This design was run with modified .lib files in place of the original ASAP7 PDK's. Gate delays, capacitances and power were changed (see the excerpt below), so these are not the results of the original ASAP7. The PDK's .lef, .gds and wire RC files are unchanged.

### src/rtl/fifo_wr_arbiter_if.sv
// fifo_wr_arbiter_if: groups the producer handshake and FIFO write side of
// the arbiter.
//   master : producers and FIFO, i.e. whatever sits around the arbiter
//   slave  : the arbiter itself
// Signals:
//   req_valid/req_data/req_ready : per-producer valid/ready handshake.
//     Producer i owns req_data[i*SIZE +: SIZE].
//   fifo_full   : FIFO almost-full, meaning at most one free entry remains.
//   fifo_w_en, fifo_w_data : registered FIFO write port.
//   grant_id, busy : current owner, and the flag that says a grant is active.
interface fifo_wr_arbiter_if #(
  parameter int NUM_REQ = 4,
  parameter int SIZE    = 4
);
  localparam int IW = $clog2(NUM_REQ);

  logic [NUM_REQ-1:0]      req_valid;
  logic [NUM_REQ*SIZE-1:0] req_data;
  logic [NUM_REQ-1:0]      req_ready;
  logic                    fifo_full;
  logic                    fifo_w_en;
  logic [SIZE-1:0]         fifo_w_data;
  logic [IW-1:0]           grant_id;
  logic                    busy;

  modport master (
    output req_valid, req_data, fifo_full,
    input  req_ready, fifo_w_en, fifo_w_data, grant_id, busy
  );

  modport slave (
    input  req_valid, req_data, fifo_full,
    output req_ready, fifo_w_en, fifo_w_data, grant_id, busy
  );
endinterface

### src/rtl/fifo_wr_arbiter.sv
// fifo_wr_arbiter: shares a single FIFO write port among NUM_REQ producers.
// Arbitration is round-robin, and each grant is limited to MAX_BURST beats.
// Ports:
//   clk, rst_n : clock, and an asynchronous active-low reset.
//   bus        : fifo_wr_arbiter_if.slave, which carries the producer
//                handshake, the FIFO write port and the owner/busy status.
// Optional feature: define FIFO_ARB_FIXED_PRIO_EN to replace round-robin
// with fixed priority, where the lowest index wins. With this macro,
// last_grant is not built.
// Write data leaves one cycle after the handshake. This is why fifo_full
// must be an almost-full flag: a beat that is already in flight must still
// fit in the FIFO.

// Per-producer ready. The path is combinational from fifo_full and from the
// grant state.
module fifo_wr_arbiter_lane #(
  parameter int IW = 2,
  parameter int ID = 0
) (
  input  logic          granted,
  input  logic [IW-1:0] owner,
  input  logic          fifo_full,
  output logic          ready
);
  assign ready = granted && (owner == IW'(ID)) && !fifo_full;
endmodule

module fifo_wr_arbiter #(
  parameter int NUM_REQ   = 4,
  parameter int SIZE      = 4,
  parameter int MAX_BURST = 4
) (
  input  logic              clk,
  input  logic              rst_n,
  fifo_wr_arbiter_if.slave  bus
);
  localparam int         IW   = $clog2(NUM_REQ);
  localparam logic [3:0] LAST = 4'(MAX_BURST - 1);

  typedef enum logic {IDLE, GRANT} state_t;

  state_t              state;
  logic [3:0]          beat_cnt;
  logic [IW-1:0]       win;
  logic                owner_vld;
  logic                xfer;
  logic [SIZE-1:0]     owner_data;
  logic [NUM_REQ-1:0]  ready;
`ifndef FIFO_ARB_FIXED_PRIO_EN
  logic [IW-1:0]       last_grant;
  int                  idx;
`endif

  assign owner_vld  = bus.req_valid[bus.grant_id];
  assign owner_data = bus.req_data[int'(bus.grant_id)*SIZE +: SIZE];
  assign xfer       = (state == GRANT) && owner_vld && !bus.fifo_full;
  assign bus.busy   = (state == GRANT);
  assign bus.req_ready = ready;

  for (genvar i = 0; i < NUM_REQ; i++) begin : g_lane
    fifo_wr_arbiter_lane #(.IW(IW), .ID(i)) u_lane (
      .granted  (state == GRANT),
      .owner    (bus.grant_id),
      .fifo_full(bus.fifo_full),
      .ready    (ready[i])
    );
  end

  // The winner search runs the loop downward, so the last hit is the
  // candidate nearest the start of the search order.
  always_comb begin
    win = '0;
`ifdef FIFO_ARB_FIXED_PRIO_EN
    for (int i = NUM_REQ - 1; i >= 0; i--)
      if (bus.req_valid[i]) win = IW'(i);
`else
    idx = 0;
    for (int k = NUM_REQ; k >= 1; k--) begin
      idx = int'(last_grant) + k;
      if (idx >= NUM_REQ) idx = idx - NUM_REQ;
      if (bus.req_valid[idx]) win = IW'(idx);
    end
`endif
  end

  always_ff @(posedge clk or negedge rst_n) begin
    if (!rst_n) begin
      state           <= IDLE;
      beat_cnt        <= '0;
      bus.grant_id    <= '0;
      bus.fifo_w_en   <= 1'b0;
      bus.fifo_w_data <= '0;
`ifndef FIFO_ARB_FIXED_PRIO_EN
      last_grant      <= IW'(NUM_REQ - 1);
`endif
    end else begin
      bus.fifo_w_en <= xfer;
      if (xfer) bus.fifo_w_data <= owner_data;
      case (state)
        IDLE: begin
          if (|bus.req_valid) begin
            state        <= GRANT;
            bus.grant_id <= win;
            beat_cnt     <= '0;
          end
        end
        GRANT: begin
          // While fifo_full is high, the state holds and the beat count
          // freezes. Dropping valid ends the grant, even while full.
          if (xfer) begin
            beat_cnt <= beat_cnt + 4'd1;
            if (beat_cnt == LAST) begin
              state <= IDLE;
`ifndef FIFO_ARB_FIXED_PRIO_EN
              last_grant <= bus.grant_id;
`endif
            end
          end else if (!owner_vld) begin
            state <= IDLE;
`ifndef FIFO_ARB_FIXED_PRIO_EN
            last_grant <= bus.grant_id;
`endif
          end
        end
      endcase
    end
  end
endmodule

### src/flat_wrapper.sv
// flat-port wrapper written by rule: the top's interface ports become plain ports
module fifo_wr_arbiter_flat 
#(
  parameter int NUM_REQ   = 4,
  parameter int SIZE      = 4,
  parameter int MAX_BURST = 4
)
  (clk, rst_n, bus_req_valid, bus_req_data, bus_fifo_full, bus_req_ready, bus_fifo_w_en, bus_fifo_w_data, bus_grant_id, bus_busy);
  fifo_wr_arbiter_if #(.NUM_REQ(NUM_REQ), .SIZE(SIZE)) bus_i ();
  input  logic clk;
  input  logic rst_n;
  input wire logic [$bits(bus_i.req_valid)-1:0] bus_req_valid;
  input wire logic [$bits(bus_i.req_data)-1:0] bus_req_data;
  input wire logic [$bits(bus_i.fifo_full)-1:0] bus_fifo_full;
  output wire logic [$bits(bus_i.req_ready)-1:0] bus_req_ready;
  output wire logic [$bits(bus_i.fifo_w_en)-1:0] bus_fifo_w_en;
  output wire logic [$bits(bus_i.fifo_w_data)-1:0] bus_fifo_w_data;
  output wire logic [$bits(bus_i.grant_id)-1:0] bus_grant_id;
  output wire logic [$bits(bus_i.busy)-1:0] bus_busy;
  assign bus_i.req_valid = bus_req_valid;
  assign bus_i.req_data = bus_req_data;
  assign bus_i.fifo_full = bus_fifo_full;
  assign bus_req_ready = bus_i.req_ready;
  assign bus_fifo_w_en = bus_i.fifo_w_en;
  assign bus_fifo_w_data = bus_i.fifo_w_data;
  assign bus_grant_id = bus_i.grant_id;
  assign bus_busy = bus_i.busy;
  fifo_wr_arbiter #(.NUM_REQ(NUM_REQ), .SIZE(SIZE), .MAX_BURST(MAX_BURST)) u_core (.clk(clk), .rst_n(rst_n), .bus(bus_i));
endmodule
### config.mk
export PLATFORM = asap7
export DESIGN_NAME = fifo_wr_arbiter_flat
export DESIGN_NICKNAME = d
export VERILOG_FILES = /design/src/rtl/fifo_wr_arbiter_if.sv /design/src/rtl/fifo_wr_arbiter.sv /design/src/flat_wrapper.sv
export SDC_FILE = /design/constraint.sdc
export NUM_CORES = 1
export LEC_CHECK = 0
export BUFFER_PORTS_ARGS = -buffer_cell BUFx2_ASAP7_75t_R
export CAP_MARGIN = 0
export CORE_ASPECT_RATIO = 1.4
export CORE_MARGIN = 1
export CORE_UTILIZATION = 40
export CORNER = TC
export DETAILED_ROUTE_END_ITERATION = 8
export PLACE_DENSITY = 0.7
export SLEW_MARGIN = 25
export SYNTH_ARGS = -nofsm -noshare
export SYNTH_HDL_FRONTEND = slang
export SYNTH_SLANG_ARGS = --single-unit
export TC_NLDM_LIB_FILES = /design/modified/asap7sc7p5t_AO_RVT_TT_nldm_211120.lib /design/modified/asap7sc7p5t_INVBUF_RVT_TT_nldm_220122.lib /design/modified/asap7sc7p5t_OA_RVT_TT_nldm_211120.lib /design/modified/asap7sc7p5t_SIMPLE_RVT_TT_nldm_211120.lib /design/modified/asap7sc7p5t_SEQ_RVT_TT_nldm_220123.lib
### constraint.sdc
# times in ps, capacitances in fF
create_clock -name clk -period 260 [get_ports clk]
set_input_delay 65 -clock clk [delete_from_list [all_inputs] [get_ports clk]]
set_output_delay 65 -clock clk [all_outputs]
set_load 0.5 [all_outputs]
### asap7_excerpts/config.mk
# Some lines of asap7/config.mk
# A value set with ?= is a default, which the design's own settings replace.
export DONT_USE_CELLS          = *x1p*_ASAP7* *xp*_ASAP7*
export DONT_USE_CELLS          += SDF* ICG*
export IO_PLACER_H             ?= M4
export IO_PLACER_V             ?= M5
export MIN_ROUTING_LAYER       ?= M2
export MIN_CLK_ROUTING_LAYER   ?= M4
export MAX_ROUTING_LAYER       ?= M7
### asap7_excerpts/tech.lef
# Some lines of asap7/lef/asap7_tech_1x_201209.lef
LAYER M1
  TYPE ROUTING ;
  DIRECTION VERTICAL ;
  PITCH 0.036 ;
  WIDTH 0.018 ;
END M1
LAYER M2
  TYPE ROUTING ;
  DIRECTION HORIZONTAL ;
  WIDTH 0.018 ;
  PITCH 0.045 0.036 ;
END M2
LAYER M3
  TYPE ROUTING ;
  DIRECTION VERTICAL ;
  PITCH 0.036 ;
  WIDTH 0.018 ;
END M3
LAYER M4
  TYPE ROUTING ;
  DIRECTION HORIZONTAL ;
  PITCH 0.048 ;
  WIDTH 0.024 ;
END M4
LAYER M5
  TYPE ROUTING ;
  DIRECTION VERTICAL ;
  PITCH 0.048 ;
  WIDTH 0.024 ;
END M5
LAYER M6
  TYPE ROUTING ;
  DIRECTION HORIZONTAL ;
  PITCH 0.064 ;
  WIDTH 0.032 ;
END M6
LAYER M7
  TYPE ROUTING ;
  DIRECTION VERTICAL ;
  PITCH 0.064 ;
  WIDTH 0.032 ;
  TYPE ROUTING ;
  DIRECTION VERTICAL ;
END M7
# Some lines of asap7/lef/asap7sc7p5t_28_R_1x_220121a.lef
SITE asap7sc7p5t
  CLASS CORE ;
  SIZE 0.054 BY 0.270 ;
END asap7sc7p5t
### asap7_excerpts/setRC.tcl
# Some lines of asap7/setRC.tcl
# kohm/um and fF/um, for estimates until the routed wires are extracted.
set_layer_rc -layer M2 -resistance 4.62311E-02 -capacitance 1.84542E-01
set_layer_rc -layer M3 -resistance 3.63251E-02 -capacitance 1.53955E-01
set_layer_rc -layer M4 -resistance 2.03083E-02 -capacitance 1.89434E-01
set_layer_rc -layer M5 -resistance 1.93005E-02 -capacitance 1.71593E-01
set_layer_rc -layer M6 -resistance 1.18619E-02 -capacitance 1.76146E-01
set_layer_rc -layer M7 -resistance 1.25311E-02 -capacitance 1.47030E-01
set_wire_rc -signal -resistance 3.23151E-02 -capacitance 1.73323E-01
set_wire_rc -clock -resistance 5.13971E-02 -capacitance 1.44549E-01
### asap7_excerpts/modified/cells.lib
/* modified .lib (not the original values) */
/* Excerpt of the modified library that the flow read. It holds, for a selection of cell families,
   the type with the most instances after synthesis of run 1. Some cells of the worst setup path
   after layout of run 1 are included. Delay tables are given for some arcs of that path, cut to the
   rows and columns near its slews and loads. Further tables are examples, with their first few
   index points only. Units and nominal conditions, the same in each file, are given once. Other
   cells, attributes and tables are omitted. */
/* /design/modified/asap7sc7p5t_AO_RVT_TT_nldm_211120.lib (modified) */
library (asap7sc7p5t_AO_RVT_TT_nldm_211120) {
  delay_model : table_lookup;
  capacitive_load_unit (1,ff);
  leakage_power_unit : "1pW";
  time_unit : "1ps";
  voltage_unit : "1V";
  nom_voltage : 0.7;
  lu_table_template (delay_template_7x7_x1) {
    variable_1 : input_net_transition;
    variable_2 : total_output_net_capacitance;
  }
  cell (AO21x1_ASAP7_75t_R) {
    area : 0.08748;
    leakage_power () {
      value : 59.4532;
    }
    pin (Y) {
      direction : output;
      function : "(A1 * A2) + (B)";
      max_capacitance : 46.08;
      timing () {
        related_pin : "A1";
        timing_sense : positive_unate;
        timing_type : combinational;
        cell_rise (delay_template_7x7_x1) {
          index_1 ("5, 10, 20");
          index_2 ("0.72, 1.44");
          values ( \
            "14.1359, 16.9105", \
            "15.0752, 17.8484", \
            "16.8006, 19.5767" \
          );
        }
      }
    }
    pin (A1) {
      direction : input;
      capacitance : 0.594947;
    }
    pin (A2) {
      direction : input;
      capacitance : 0.609921;
    }
    pin (B) {
      direction : input;
      capacitance : 0.610689;
    }
  }
}
/* /design/modified/asap7sc7p5t_INVBUF_RVT_TT_nldm_220122.lib (modified) */
library (asap7sc7p5t_INVBUF_RVT_TT_nldm_211120) {
  lu_table_template (delay_template_7x7_x1) {
    variable_1 : input_net_transition;
    variable_2 : total_output_net_capacitance;
  }
  cell (BUFx2_ASAP7_75t_R) {
    area : 0.0729;
    leakage_power () {
      value : 58.6632;
    }
    pin (Y) {
      direction : output;
      function : "A";
      max_capacitance : 92.16;
      timing () {
        related_pin : "A";
        timing_sense : positive_unate;
        timing_type : combinational;
        cell_rise (delay_template_7x7_x1) {
          index_1 ("5, 10, 20");
          index_2 ("1.44, 2.88, 5.76");
          values ( \
            "14.7396, 17.6254, 22.8257", \
            "16.2869, 19.112, 24.4076", \
            "19.0986, 21.9429, 27.1202" \
          );
        }
      }
    }
    pin (A) {
      direction : input;
      capacitance : 0.55565;
    }
  }
  cell (INVx1_ASAP7_75t_R) {
    area : 0.04374;
    leakage_power () {
      value : 37.3459;
    }
    pin (Y) {
      direction : output;
      function : "!A";
      max_capacitance : 46.08;
      timing () {
        related_pin : "A";
        timing_sense : negative_unate;
        timing_type : combinational;
        cell_rise (delay_template_7x7_x1) {
          index_1 ("40, 80");
          index_2 ("5.76, 11.52");
          values ( \
            "20.7802, 32.5068", \
            "28.2462, 40.5357" \
          );
        }
      }
    }
    pin (A) {
      direction : input;
      capacitance : 0.737714;
    }
  }
}
/* /design/modified/asap7sc7p5t_OA_RVT_TT_nldm_211120.lib (modified) */
library (asap7sc7p5t_OA_RVT_TT_nldm_211120) {
  lu_table_template (delay_template_7x7_x1) {
    variable_1 : input_net_transition;
    variable_2 : total_output_net_capacitance;
  }
  power_lut_template (power_template_7x7_x1) {
    variable_1 : input_transition_time;
    variable_2 : total_output_net_capacitance;
  }
  cell (OA211x2_ASAP7_75t_R) {
    area : 0.11664;
    leakage_power () {
      value : 64.9629;
    }
    pin (Y) {
      direction : output;
      function : "(A1 * B * C) + (A2 * B * C)";
      max_capacitance : 92.16;
      timing () {
        related_pin : "A1";
        timing_sense : positive_unate;
        timing_type : combinational;
        cell_rise (delay_template_7x7_x1) {
          index_1 ("5, 10, 20");
          index_2 ("1.44, 2.88");
          values ( \
            "21.3603, 24.7597", \
            "22.5044, 25.9081", \
            "25.0175, 28.4088" \
          );
        }
      }
      internal_power () {
        related_pin : "C";
        when : "(!A1 * A2 * B)";
        rise_power (power_template_7x7_x1) {
          index_1 ("5, 10, 20");
          index_2 ("1.44, 2.88");
          values ( \
            "0.211643, 0.218595", \
            "0.209426, 0.216535", \
            "0.207848, 0.214411" \
          );
        }
      }
    }
    pin (A1) {
      direction : input;
      capacitance : 0.42464;
    }
    pin (A2) {
      direction : input;
      capacitance : 0.44971;
    }
    pin (B) {
      direction : input;
      capacitance : 0.342616;
    }
    pin (C) {
      direction : input;
      capacitance : 0.351875;
    }
  }
}
/* /design/modified/asap7sc7p5t_SIMPLE_RVT_TT_nldm_211120.lib (modified) */
library (asap7sc7p5t_SIMPLE_RVT_TT_nldm_211120) {
  lu_table_template (delay_template_7x7_x1) {
    variable_1 : input_net_transition;
    variable_2 : total_output_net_capacitance;
  }
  power_lut_template (power_template_7x7_x1) {
    variable_1 : input_transition_time;
    variable_2 : total_output_net_capacitance;
  }
  cell (AND2x2_ASAP7_75t_R) {
    area : 0.08748;
    leakage_power () {
      value : 101.854;
    }
    pin (Y) {
      direction : output;
      function : "(A * B)";
      max_capacitance : 92.16;
      internal_power () {
        related_pin : "B";
        rise_power (power_template_7x7_x1) {
          index_1 ("5, 10, 20");
          index_2 ("1.44, 2.88, 5.76");
          values ( \
            "0.210116, 0.219629, 0.229369", \
            "0.206058, 0.215466, 0.22543", \
            "0.198748, 0.204208, 0.212897" \
          );
        }
      }
    }
    pin (A) {
      direction : input;
      capacitance : 0.502659;
    }
    pin (B) {
      direction : input;
      capacitance : 0.547375;
    }
  }
  cell (AND3x1_ASAP7_75t_R) {
    area : 0.08748;
    pin (Y) {
      direction : output;
      function : "(A * B * C)";
      max_capacitance : 46.08;
      timing () {
        related_pin : "B";
        timing_sense : positive_unate;
        timing_type : combinational;
        cell_rise (delay_template_7x7_x1) {
          index_1 ("20, 40, 80");
          index_2 ("0.72, 1.44");
          values ( \
            "16.3444, 18.6494", \
            "18.7586, 21.1426", \
            "22.3776, 24.7776" \
          );
        }
      }
    }
    pin (A) {
      direction : input;
      capacitance : 0.613345;
    }
    pin (B) {
      direction : input;
      capacitance : 0.575136;
    }
    pin (C) {
      direction : input;
      capacitance : 0.574382;
    }
  }
  cell (NAND2x1_ASAP7_75t_R) {
    area : 0.08748;
    leakage_power () {
      value : 37.4066;
    }
    pin (Y) {
      direction : output;
      function : "(!A) + (!B)";
      max_capacitance : 46.08;
      timing () {
        related_pin : "A";
        timing_sense : negative_unate;
        timing_type : combinational;
        cell_rise (delay_template_7x7_x1) {
          index_1 ("5, 10");
          index_2 ("0.72, 1.44, 2.88");
          values ( \
            "6.01872, 7.73795, 11.0912", \
            "7.01365, 8.78932, 12.1314" \
          );
        }
      }
    }
    pin (A) {
      direction : input;
      capacitance : 1.109;
    }
    pin (B) {
      direction : input;
      capacitance : 1.10917;
    }
  }
  cell (NOR2x1_ASAP7_75t_R) {
    area : 0.08748;
    leakage_power () {
      value : 50.0583;
    }
    pin (Y) {
      direction : output;
      function : "(!A * !B)";
      max_capacitance : 46.08;
      timing () {
        related_pin : "A";
        timing_sense : negative_unate;
        timing_type : combinational;
        cell_rise (delay_template_7x7_x1) {
          index_1 ("5, 10, 20");
          index_2 ("0.72, 1.44");
          values ( \
            "6.45732, 8.40936", \
            "7.50346, 9.4709", \
            "9.16443, 11.3537" \
          );
        }
      }
    }
    pin (A) {
      direction : input;
      capacitance : 0.941278;
    }
    pin (B) {
      direction : input;
      capacitance : 0.956149;
    }
  }
  cell (OR2x2_ASAP7_75t_R) {
    area : 0.08748;
    leakage_power () {
      value : 96.119;
    }
    pin (Y) {
      direction : output;
      function : "(A) + (B)";
      max_capacitance : 92.16;
      timing () {
        related_pin : "A";
        timing_sense : positive_unate;
        timing_type : combinational;
        cell_rise (delay_template_7x7_x1) {
          index_1 ("5, 10, 20");
          index_2 ("1.44, 2.88, 5.76");
          values ( \
            "15.139, 17.8995, 22.8376", \
            "16.5825, 19.356, 24.2964", \
            "19.3378, 22.0755, 27.0139" \
          );
        }
      }
    }
    pin (A) {
      direction : input;
      capacitance : 0.450978;
    }
    pin (B) {
      direction : input;
      capacitance : 0.46348;
    }
  }
  cell (TIEHIx1_ASAP7_75t_R) {
    area : 0.04374;
    leakage_power () {
      value : 0.447185;
    }
    pin (H) {
      direction : output;
      function : "1";
    }
  }
}
/* /design/modified/asap7sc7p5t_SEQ_RVT_TT_nldm_220123.lib (modified) */
library (asap7sc7p5t_SEQ_RVT_TT_nldm_220123) {
  lu_table_template (delay_template_7x7) {
    variable_1 : input_net_transition;
    variable_2 : total_output_net_capacitance;
  }
  power_lut_template (passive_power_template_7x1) {
    variable_1 : input_transition_time;
  }
  cell (DFFASRHQNx1_ASAP7_75t_R) {
    area : 0.37908;
    leakage_power () {
      value : 138.506;
    }
    pin (QN) {
      direction : output;
      function : "IQN";
      max_capacitance : 46.08;
      timing () {
        related_pin : "CLK";
        timing_sense : non_unate;
        timing_type : rising_edge;
        cell_fall (delay_template_7x7) {
          index_1 ("20, 40");
          index_2 ("5.76, 11.52, 23.04");
          values ( \
            "45.441, 56.9003, 77.4505", \
            "48.447, 59.9144, 80.4487" \
          );
        }
      }
    }
    pin (CLK) {
      direction : input;
      capacitance : 0.527705;
      internal_power () {
        when : "(!D * !RESETN * !SETN * !QN)";
        rise_power (passive_power_template_7x1) {
          index_1 ("5, 10, 20");
          values ( \
            "0.360469, 0.356546, 0.349958" \
          );
        }
      }
    }
    pin (D) {
      direction : input;
      capacitance : 0.640314;
    }
    pin (RESETN) {
      direction : input;
      capacitance : 0.843361;
    }
    pin (SETN) {
      direction : input;
      capacitance : 1.23057;
    }
    ff (IQN,IQNN) {
      clear : "!SETN";
      clocked_on : "CLK";
      next_state : "!D";
      preset : "!RESETN";
    }
  }
}
The following results are with the modified .lib, not the original.
## Word-level counts from Yosys, hierarchy flattened

Index checks and enable logic that the tools add are counted.

| word-level totals | value |
|---|---|
| output and inout port bits | 12 |
| bits in registers | 14 |
| input port bits | 23 |
| word-level logic and storage cells | 83 |

| cells by class | value |
|---|---|
| shifts and indexed selects | 1 |
| $lt $le $gt $ge | 9 |
| muxes and demuxes | 33 |
| reductions and logical operators | 16 |
| bitwise logic cells | 1 |
| equality and inequality tests | 8 |
| $add $sub $neg | 9 |

Operators with widths:

| operator | count |
|---|---|
| >= comparator 32 x 4 -> 1 bit (second input constant) | 4 |
| < comparator 32 x 4 -> 1 bit (second input constant) | 4 |
| two-way mux 32 bit | 4 |
| subtractor 32 x 4 -> 32 bit (second input constant) | 4 |
| indexed part select 16 x 5 -> 4 bit | 1 |
| two-way mux 2 bit | 7 |
| two-way mux 1 bit | 13 |
| binary-select mux 1 bit (select 2 bit) | 5 |
| logical AND 1 bit | 10 |
| two-way mux 4 bit | 2 |
| case mux 4 bit (2 select lines) | 1 |
| adder 2 x 2 -> 3 bit (second input constant) | 2 |
| != test 2 bit (second input constant) | 3 |
| adder 2 x 3 -> 4 bit (second input constant) | 1 |
| adder 4 x 1 -> 4 bit (second input constant) | 1 |
| equality test 2 bit (second input constant) | 2 |
| equality test 4 x 2 -> 1 bit (second input constant) | 1 |
| AND reduction 2 bit | 2 |
| OR reduction 4 bit | 1 |
| adder 2 x 1 -> 3 bit (second input constant) | 1 |
| < comparator 2 x 3 -> 1 bit (second input constant) | 1 |
| AND reduction 3 bit | 1 |
| equality test 2 x 1 -> 1 bit (second input constant) | 1 |
| logical NOT 2 bit | 1 |
| other kinds (4) | 4 |

## Logic depth before layout (Yosys ltp)

Gate-level depths: netlist of run 1.

| depth | value |
|---|---|
| word-level depth | 10 |
| mapped depth | 7 |
| mapped depth without buffers | 6 |

## By module

A second synthesis of run 1 with hierarchy kept.

| unflattened totals | value |
|---|---|
| cell total of the unflattened synthesis | 127 |
| area total of the unflattened synthesis | 15.003 um^2 |

By module, submodules not included:

| module | area each (um^2) | times used | cells each | seq. area each (um^2) |
|---|---|---|---|---|
| fifo_wr_arbiter | 14.186 | 1 | 115 | 5.307 |
| fifo_wr_arbiter_lane at u_core.g_lane[1].u_lane ... | 0.204 | 2 | 3 | 0.000 |
| fifo_wr_arbiter_lane at u_core.g_lane[0].u_lane | 0.248 | 1 | 4 | 0.000 |
| fifo_wr_arbiter_lane at u_core.g_lane[3].u_lane | 0.160 | 1 | 2 | 0.000 |

## Least setup slack after synthesis of run 1

OpenSTA, ideal clock, no wires.

| timing | value |
|---|---|
| path type | input to register |
| start point | input bus_req_valid[2] |
| end point | register, netlist name u_core.bus.fifo_w_data[0] |
| data required time | 255.6 ps |
| setup slack | 60.7 ps |
| arrival | 194.9 ps |
| library setup time | 4.4 ps |
| cell stages on the path | 6 |
| buffers on the path | 0 |
| cells stage by stage | AND2x2 AO21x1 AOI22x1 INVx3 OA211x2 AO21x2 |

| on the way | value |
|---|---|
| cells in the longest elaborated chain, start to end | 4 |

Ends and longest elaborated chain:

| item | line | RTL |
|---|---|---|
| from (decl) | flat_wrapper.sv:12 | `input wire logic [$bits(bus_i.req_valid)-1:0] bus_req_valid;` |
| binary-select mux 1 bit (select 2 bit) | fifo_wr_arbiter.sv:54 | `assign owner_vld = bus.req_valid[bus.grant_id];` |
| two-way mux 1 bit (not written as such) | fifo_wr_arbiter.sv:54 |  |
| logical AND 1 bit (2 in series) | fifo_wr_arbiter.sv:56 | `assign xfer = (state == GRANT) && owner_vld && !bus.fifo_full;` |
| named net u_core.xfer | fifo_wr_arbiter.sv:46 | `logic xfer;` |

The timed path passes the listed nets, and every way through them passes these cells. The select of a mux whose other input is x is not followed.
A chain may end at the register's enable or synchronous reset.

## Worst setup path in the final report of run 1

| timing | value |
|---|---|
| start point | register, netlist name u_core.bus.grant_id[0] |
| end point | output bus_req_ready[1] |

| on the way | value |
|---|---|
| cells in the longest elaborated chain, start to end | 3 |

Ends and longest elaborated chain:

| item | line | RTL |
|---|---|---|
| equality test 2 x 1 -> 1 bit | fifo_wr_arbiter.sv:25 | `assign ready = granted && (owner == IW'(ID)) && !fifo_full;` |
| logical AND 1 bit (2 in series) | fifo_wr_arbiter.sv:25 |  |
| to (decl) | flat_wrapper.sv:15 | `output wire logic [$bits(bus_i.req_ready)-1:0] bus_req_ready;` |

No other way between the ends.

## Use of the excerpt's cells after synthesis of run 1

Cells by type:

| cell | count | area (um^2) |
|---|---|---|
| DFFASRHQNx1 | 14 | 5.307 |
| AND2x2 | 13 | 1.137 |
| AO21x1 | 13 | 1.137 |
| INVx1 | 11 | 0.481 |
| OA211x2 | 10 | 1.166 |
| NAND2x1 | 9 | 0.787 |
| BUFx2 | 7 | 0.510 |
| OR2x2 | 6 | 0.525 |
| AND3x1 | 4 | 0.350 |
| NOR2x1 | 2 | 0.175 |
| TIEHIx1 | 1 | 0.044 |
| other types (14) | 29 | 3.368 |
| all cells | 119 | 14.988 |

## Worst setup path after layout of run 1, arc by arc

With extracted wires. A load is pins plus wire; the timer also models wire resistance, so a delay can differ from the table's value at that load.

| start of the path | value |
|---|---|
| path type | register to output |
| clock arrival at the launching flip-flop | 36.6 ps |

Arcs:

| cell | timing arc | edges | input wire delay (ps) | input slew (ps) | fanout | load capacitance (fF) | cell delay (ps) | arrival at the output (ps) |
|---|---|---|---|---|---|---|---|---|
| DFFASRHQNx1 | CLK -> QN | rise -> fall | 0.0 | 23.7 | 14 | 9.34 | 52.4 | 89.0 |
| INVx1 | A -> Y | fall -> rise | 1.3 | 45.1 | 15 | 11.24 | 32.4 | 122.8 |
| AND3x1 | B -> Y | rise -> rise | 1.4 | 56.4 | 1 | 0.76 | 20.4 | 144.5 |
| BUFx2 | A -> Y | rise -> rise | 0.1 | 8.6 | 1 | 0.75 | 14.5 | 159.1 |

| end of the path | value |
|---|---|
| arrival | 159.1 ps |
| data required time | 195.0 ps |
| setup slack | 35.9 ps |

The following results are with the modified .lib, not the original.
==> results of run 1 <==
-- worst max path at each step --
stage               cells after the start                                from  slack [ps]                                    end
floorplan                               6                    bus_req_valid[2]          61  u_core.bus.fifo_w_data[0]$_DFFE_PN0P_
global placement                        6                    bus_req_valid[3]          55     u_core.bus.grant_id[1]$_DFFE_PN0P_
detailed placement                      7                    bus_req_valid[2]          53         u_core.beat_cnt[3]$_DFFE_PN0P_
CTS                                     3  u_core.bus.grant_id[0]$_DFFE_PN0P_          36                       bus_req_ready[1]
global route                            3  u_core.bus.grant_id[0]$_DFFE_PN0P_          27                       bus_req_ready[1]
finish                                  3  u_core.bus.grant_id[0]$_DFFE_PN0P_          36                       bus_req_ready[1]
-- cells in the final DEF (no fill, tap or decap), drive strengths merged --
cell type,n
AOI21,2
AOI211,1
OA21,2
AND4,1
INV,13
AOI22,2
AO32,1
TIEHI,14
AO21,17
OR3,5
NAND2,9
NOR2,2
DFFASRHQN,14
AND2,13
BUF,39
AO211,1
AND3,4
OAI21,6
NAND3,1
OA211,10
OR2,6
-- kinds of logic after synthesis --
group / after synthesis / share of synthesized area, %
AOI/OAI and AO/OA: 42 / 31.1
buffers and inverters: 21 / 8.66
DFF: 14 / 35.4
other: 1 / 0.292
and+or+nand+nor: 41 / 24.5
-- layout make-up --
| class | count | area (um2) |
|---|---|---|
| Timing Repair Buffer | 35 | 2.57 |
| Fill cell | 210 | 16.7 |
| Sequential cell | 14 | 5.31 |
| Tap cell | 52 | 1.52 |
| Tie cell | 14 | 0.612 |
| Clock buffer | 4 | 0.335 |
| Inverter | 13 | 0.642 |
| Multi-Input combinational cell | 83 | 8.34 |
-- state kept, by name (all words and copies together), names as in the netlist --
register and cells:
u_core.beat_cnt 4, u_core.last_grant 2, u_core.bus.fifo_w_en 1, u_core.bus.busy 1
u_core.bus.grant_id 2, u_core.bus.fifo_w_data 4
-- power breakdown --
group / internal [mW] / switching (mW) / leakage, nW
clock: 0.0244 / 0.0229 / 0.147
combinational: 0.142 / 0.103 / 5.42
sequential: 0.125 / 0.0382 / 1.10
total: 0.291 / 0.164 / 6.67
-- cell usage after synthesis --
cell type    number
AND2x2           13
AND3x1            4
AND4x1            1
AO211x2           1
AO21x1           13
AO21x2            4
AO32x1            1
AOI211x1          1
AOI21x1           2
AOI22x1           2
BUFx2             7
BUFx6f            1
DFFASRHQNx1      14
INVx1            11
INVx3             1
INVx4             1
NAND2x1           9
NAND3x1           1
NOR2x1            2
OA211x2          10
OA21x2            2
OAI21x1           6
OR2x2             6
OR3x1             5
TIEHIx1           1
-- metal layers --
| layer | vias to the layer above | part of all wire, % | GRT usage [%] |
|---|---|---|---|
| M4 | 25 | 9.4 | 1.98 |
| M2 | 640 | 33 | 11.4 |
| M3 | 72 | 49 | 11.6 |
| M6 | 0 | 0 | 0 |
| M7 | - | 0 | 0 |
| M5 | 0 | 8.4 | 2.98 |
| M1 | 478 | - | - |
-- worst max-delay path: stages (launching register included) --
cell	delay, ps
DFFASRHQNx1	52
INVx1	32
AND3x1	20
BUFx2	14
-- metrics by stage --
step	total power [mW]	std cells	hold slack (ps)	setup slack, ps	utilization [%]
final	0.455	215	37.5	35.9	53.6
after global routing	0.473	215	38.9	27.1	53.6
after CTS	0.458	215	37.8	35.7	53.6
after detailed placement	0.412	211	38.4	53.5	52.7
after global placement	0.410	211	38.3	55.2	52.7
after floorplan	0.372	132	36.0	60.7	-
==> reports/qor.yml, run 1 <==
outcome: "finished, final reports clean"
yosysWarnings: 1
htree_levels: 1
whs_path_depth: 1
hold_viol: 0
initial_core_util_pct: 41.6
area_growth_pct: 28.9
grt_pass1_wl_um: 497
min_from: "u_core.beat_cnt[2]$_DFFE_PN0P_"
path_clk_slew_ps: 25
ys_seq_elements: 14
root_buffer: "BUFx2"
setup_tns_ps: 0
drive_gt1_share_pct: 47.2
vdd_ir_drop_max_mv: 8.03
drc: 0
dr_wl_m3_um: 147
place_area_um2: 19.0
clk_path_buf_depth: 2
synth.area.top_cells: "DFFASRHQNx1 (35%), OA211x2 (7.8%), AND2x2 (7.6%), AO21x1 (7.6%), NAND2x1 (5.3%)"
setup_viol: 0
crit_fanout: 15
leakage_nw: 6.67
die_w_um: 7.17
io_pins: 35
cts_made_buffers: 3
drtAntennaViolNets: 0
die_y_um: 9.24
crit_type: "flop to primary output"
slew_headroom_pct: 81.0
clk_latency_ps: 37
worst_ep_arrival_time_ps: 159
vias: 1215
fmax_ghz: 4.46
syn_avg_cell_area_um2: 0.126
timing.final.crit_share_pct: 86.2
grt_max_degree: 16
yosysSeqAreaShare_pct: 35.4
core_area_um2: 36.0
period_minus_slack_ps: 224
dr.pass1.iters: 2
gr-total-overflow: 0
wl_um: 299
stdcell_area_um2: 19.3
rrSetupSlack_ps: 57
syn_area_um2: 15.0
drv_cap: 0
slew_viol_final: 0
synth_top_area_cell: "DFFASRHQNx1"
synthCells: 119
cts_hold_buf: 0
hpwlAfterDp_um: 252
synth_top_area_share_pct: 35.4
fin_skew_ps: 3.29
grt_pass1_vias: 1203
required_ps: 195
cts.sinks: 14
m2Wirelength_um: 98
viasPerCell: 5.65
grt_use_total_pct: 5.74
postCtsSetupBuffers: 0
num_rows: 26
r2r_cells: 6
yosysUniqueCellTypes: 25
die-area_um2: 66.3
hp-class: "flop to flop"
tritoncts: "built"
dr_wl_m4_um: 28
start_kind: "flop"
pwr_density_cell_nw_per_um2: 23600
cts_resized: 0
io_buffers: 34
gp_congestion: 0.508
r2r-start: "u_core.bus.grant_id[0]$_DFFE_PN0P_"
timing.rr.end: "u_core.beat_cnt[3]$_DFFE_PN0P_"
drt_iter0_markers: 34
rsz0062_at_grt: "false"
end_kind: "primary output"
antennaDiodeCount: 0
avgRoutedWirePerCell_um: 1.39
min_delay_worst_endpoint: "u_core.beat_cnt[2]$_DFFE_PN0P_"
fin_nets: 187
worst_slew_pin_slew_ps: 60.7
(Power assumes the default switching activity.)
==> run 2, diff against run 1 <==
--- a/config.mk
+++ b/config.mk
@@ -9,10 +9,10 @@
 export CAP_MARGIN = 0
 export CORE_ASPECT_RATIO = 1.4
 export CORE_MARGIN = 1
-export CORE_UTILIZATION = 40
+export CORE_UTILIZATION = 50
 export CORNER = TC
 export DETAILED_ROUTE_END_ITERATION = 8
-export PLACE_DENSITY = 0.7
+export PLACE_DENSITY = 0.83
 export SLEW_MARGIN = 25
 export SYNTH_ARGS = -nofsm -noshare
 export SYNTH_HDL_FRONTEND = slang
The following results are with the modified .lib, not the original.
==> run 2 against run 1 <==
Clock skew down 0.51 ps. Worst setup slack better by 1.4 ps. Critical path depth unchanged. Highest routed layer unchanged. Sequential power barely moved. Critical endpoint unchanged. Wire length decreased by 0.67%. Combinational power barely moved.
==> reports/qor.yml, run 2 (synthesized netlist as in run 1, its figures left out) <==
cts_made_buffers: 3  # unchanged
timing.final.crit_share_pct: 85.7  # -0.53 points
multi_input_area_um2: 8.34  # unchanged
fin_skew_ps: 2.78  # -0.509 ps
crit_slowest_cell: "DFFASRHQNx1"
period_minus_slack_ps: 223  # -1.38 ps
setup_slack_ps: 37.3  # +1.38 ps
cts_hold_buf: 0  # unchanged
stdcell_area_um2: 19.0  # -1.5%
htree_levels: 1  # unchanged
drc: 0  # unchanged
cts_resized: 0  # unchanged
drv_cap: 0  # unchanged
tritoncts: "built"
fmax_ghz: 4.49  # +0.62%
hpwlAfterDp_um: 248  # -1.5%
postCtsSetupBuffers: 0  # unchanged
final_util_pct: 66.8  # +13 points
clk_path_buf_depth: 2  # unchanged
slew_headroom_pct: 80.9  # -0.15 points
vdd_ir_drop_max_mv: 11.2  # +39%
fillers: 167  # -20%
largestRegisters: "u_core.beat_cnt x4, u_core.bus.fifo_w_data x4"
worst_ep_arrival_time_ps: 158  # about the same
drtAntennaViolNets: 0  # unchanged
hp-class: "flop to flop"
clk_latency_ps: 36  # about the same
max_stage_delay_ps: 51  # about the same
grt_pass1_vias: 1171  # -2.7%
fin_total_pwr_mw: 0.445  # -2.2%
dr.pass1.iters: 2  # unchanged
regArea_um2: 5.31  # unchanged
die_w_um: 6.63  # -7.6%
fin_nets: 187  # unchanged
io_pins: 35  # unchanged
crit_fanout: 15  # unchanged
path_cells: "INVx1 > AND3x1 > BUFx2"
leakage_nw: 6.61  # -0.88%
initial_core_util_pct: 52.6  # +11 points
setup_viol: 0  # unchanged
grt_pass1_wl_um: 481  # -3.2%
area_growth_pct: 26.9
hold_viol: 0  # unchanged
root_buffer: "BUFx2"
slew_viol_final: 0  # unchanged
start_kind: "flop"
avgRoutedWirePerCell_um: 1.43  # +2.7%
pwr_density_cell_nw_per_um2: 23400  # -0.66%
vias: 1228  # +1.1%
gp_congestion: 0.500  # -1.5%
num_rows: 23  # -12%
cts.sinks: 14  # unchanged
die-area_um2: 56.2  # -15%
grt_use_total_pct: 6.67  # +0.94 points
rsz0062_at_grt: "false"
io_buffers: 34  # unchanged
drt_iter0_markers: 19  # -44%
outcome: "finished, final reports clean"
place_worst_setup_slack_ps: 54.5  # +1.03 ps
worst_slew_pin_slew_ps: 61.2  # +0.475 ps
setup_tns_ps: 0  # unchanged
drive_gt1_share_pct: 46.9  # -0.33 points
final_cell_mix: "BUFx2 (37), DFFASRHQNx1 (14), TIEHIx1 (14)"
end_kind: "primary output"
final_common_cell: "BUFx2"
grt_max_degree: 16  # unchanged
viasPerCell: 5.90  # +4.5%
place_area_um2: 18.8  # -0.92%
wl_um: 297  # -0.67%
path_clk_slew_ps: 23  # -2 ps
crit_type: "flop to primary output"
gr-total-overflow: 0  # unchanged
required_ps: 195  # about the same
core_area_um2: 28.5  # -21%
die_y_um: 8.48  # -8.3%
antennaDiodeCount: 0  # unchanged
-- run 2: critical path: cells and delay by family, from the launching register on --
| kind | cells | cell delay [ps] |
|---|---|---|
| flip-flops | 1 | 51 |
| AND/OR/NAND/NOR | 1 | 20 |
| buffers and inverters | 2 | 47 |
-- run 2: path summary, 6_finish.rpt --
check,start,endpoint,slack [ps],cells past startpoint
worst max-delay path,u_core.bus.grant_id[0]$_DFFE_PN0P_,bus_req_ready[1],37,3
worst min-delay path,u_core.beat_cnt[2]$_DFFE_PN0P_,u_core.beat_cnt[2]$_DFFE_PN0P_,38,1
worst max register to register,u_core.bus.grant_id[0]$_DFFE_PN0P_,u_core.beat_cnt[3]$_DFFE_PN0P_,58,6
worst min register to register,u_core.beat_cnt[2]$_DFFE_PN0P_,u_core.beat_cnt[2]$_DFFE_PN0P_,38,1
max in group asynchronous,rst_n,u_core.last_grant[1]$_DFFE_PN1P_,194,1
min in group asynchronous,rst_n,u_core.beat_cnt[1]$_DFFE_PN0P_,43,1
-- run 2: per-layer routing --
metal  vias to the layer above  track usage, %  wire (um)  share of wire (%)
M7                           -               0          0                  0
M3                          81            14.5        153                 52
M6                           0               0          0                  0
M1                         477               -          -                  -
M5                           0            2.71         25                8.4
M2                         647            12.9         91                 31
M4                          23            2.30         26                8.8
-- run 2: report_power, final --
group	switching (mW)	total [mW]	internal, mW
Clock	0.0208	0.0363	0.0155
Sequential	0.0383	0.163	0.125
Combinational	0.104	0.246	0.142
Total	0.163	0.445	0.283
-- run 2: cell type report --
cell class,instances,share of cell area (%)
repair buffers,35,13.5
tie cells,14,3.22
multi-input cells,83,43.8
well taps,46,7.05
clock buffers,3,1.15
flip-flops and latches,14,27.9
inverters,13,3.37
-- run 2: stage by stage --
step                      hold slack [ps]  instances
final                                38.0        208
after global routing                 39.4        208
after CTS                            37.8        208
after detailed placement             38.3        205
after global placement               37.9        205
after floorplan                      36.0        132
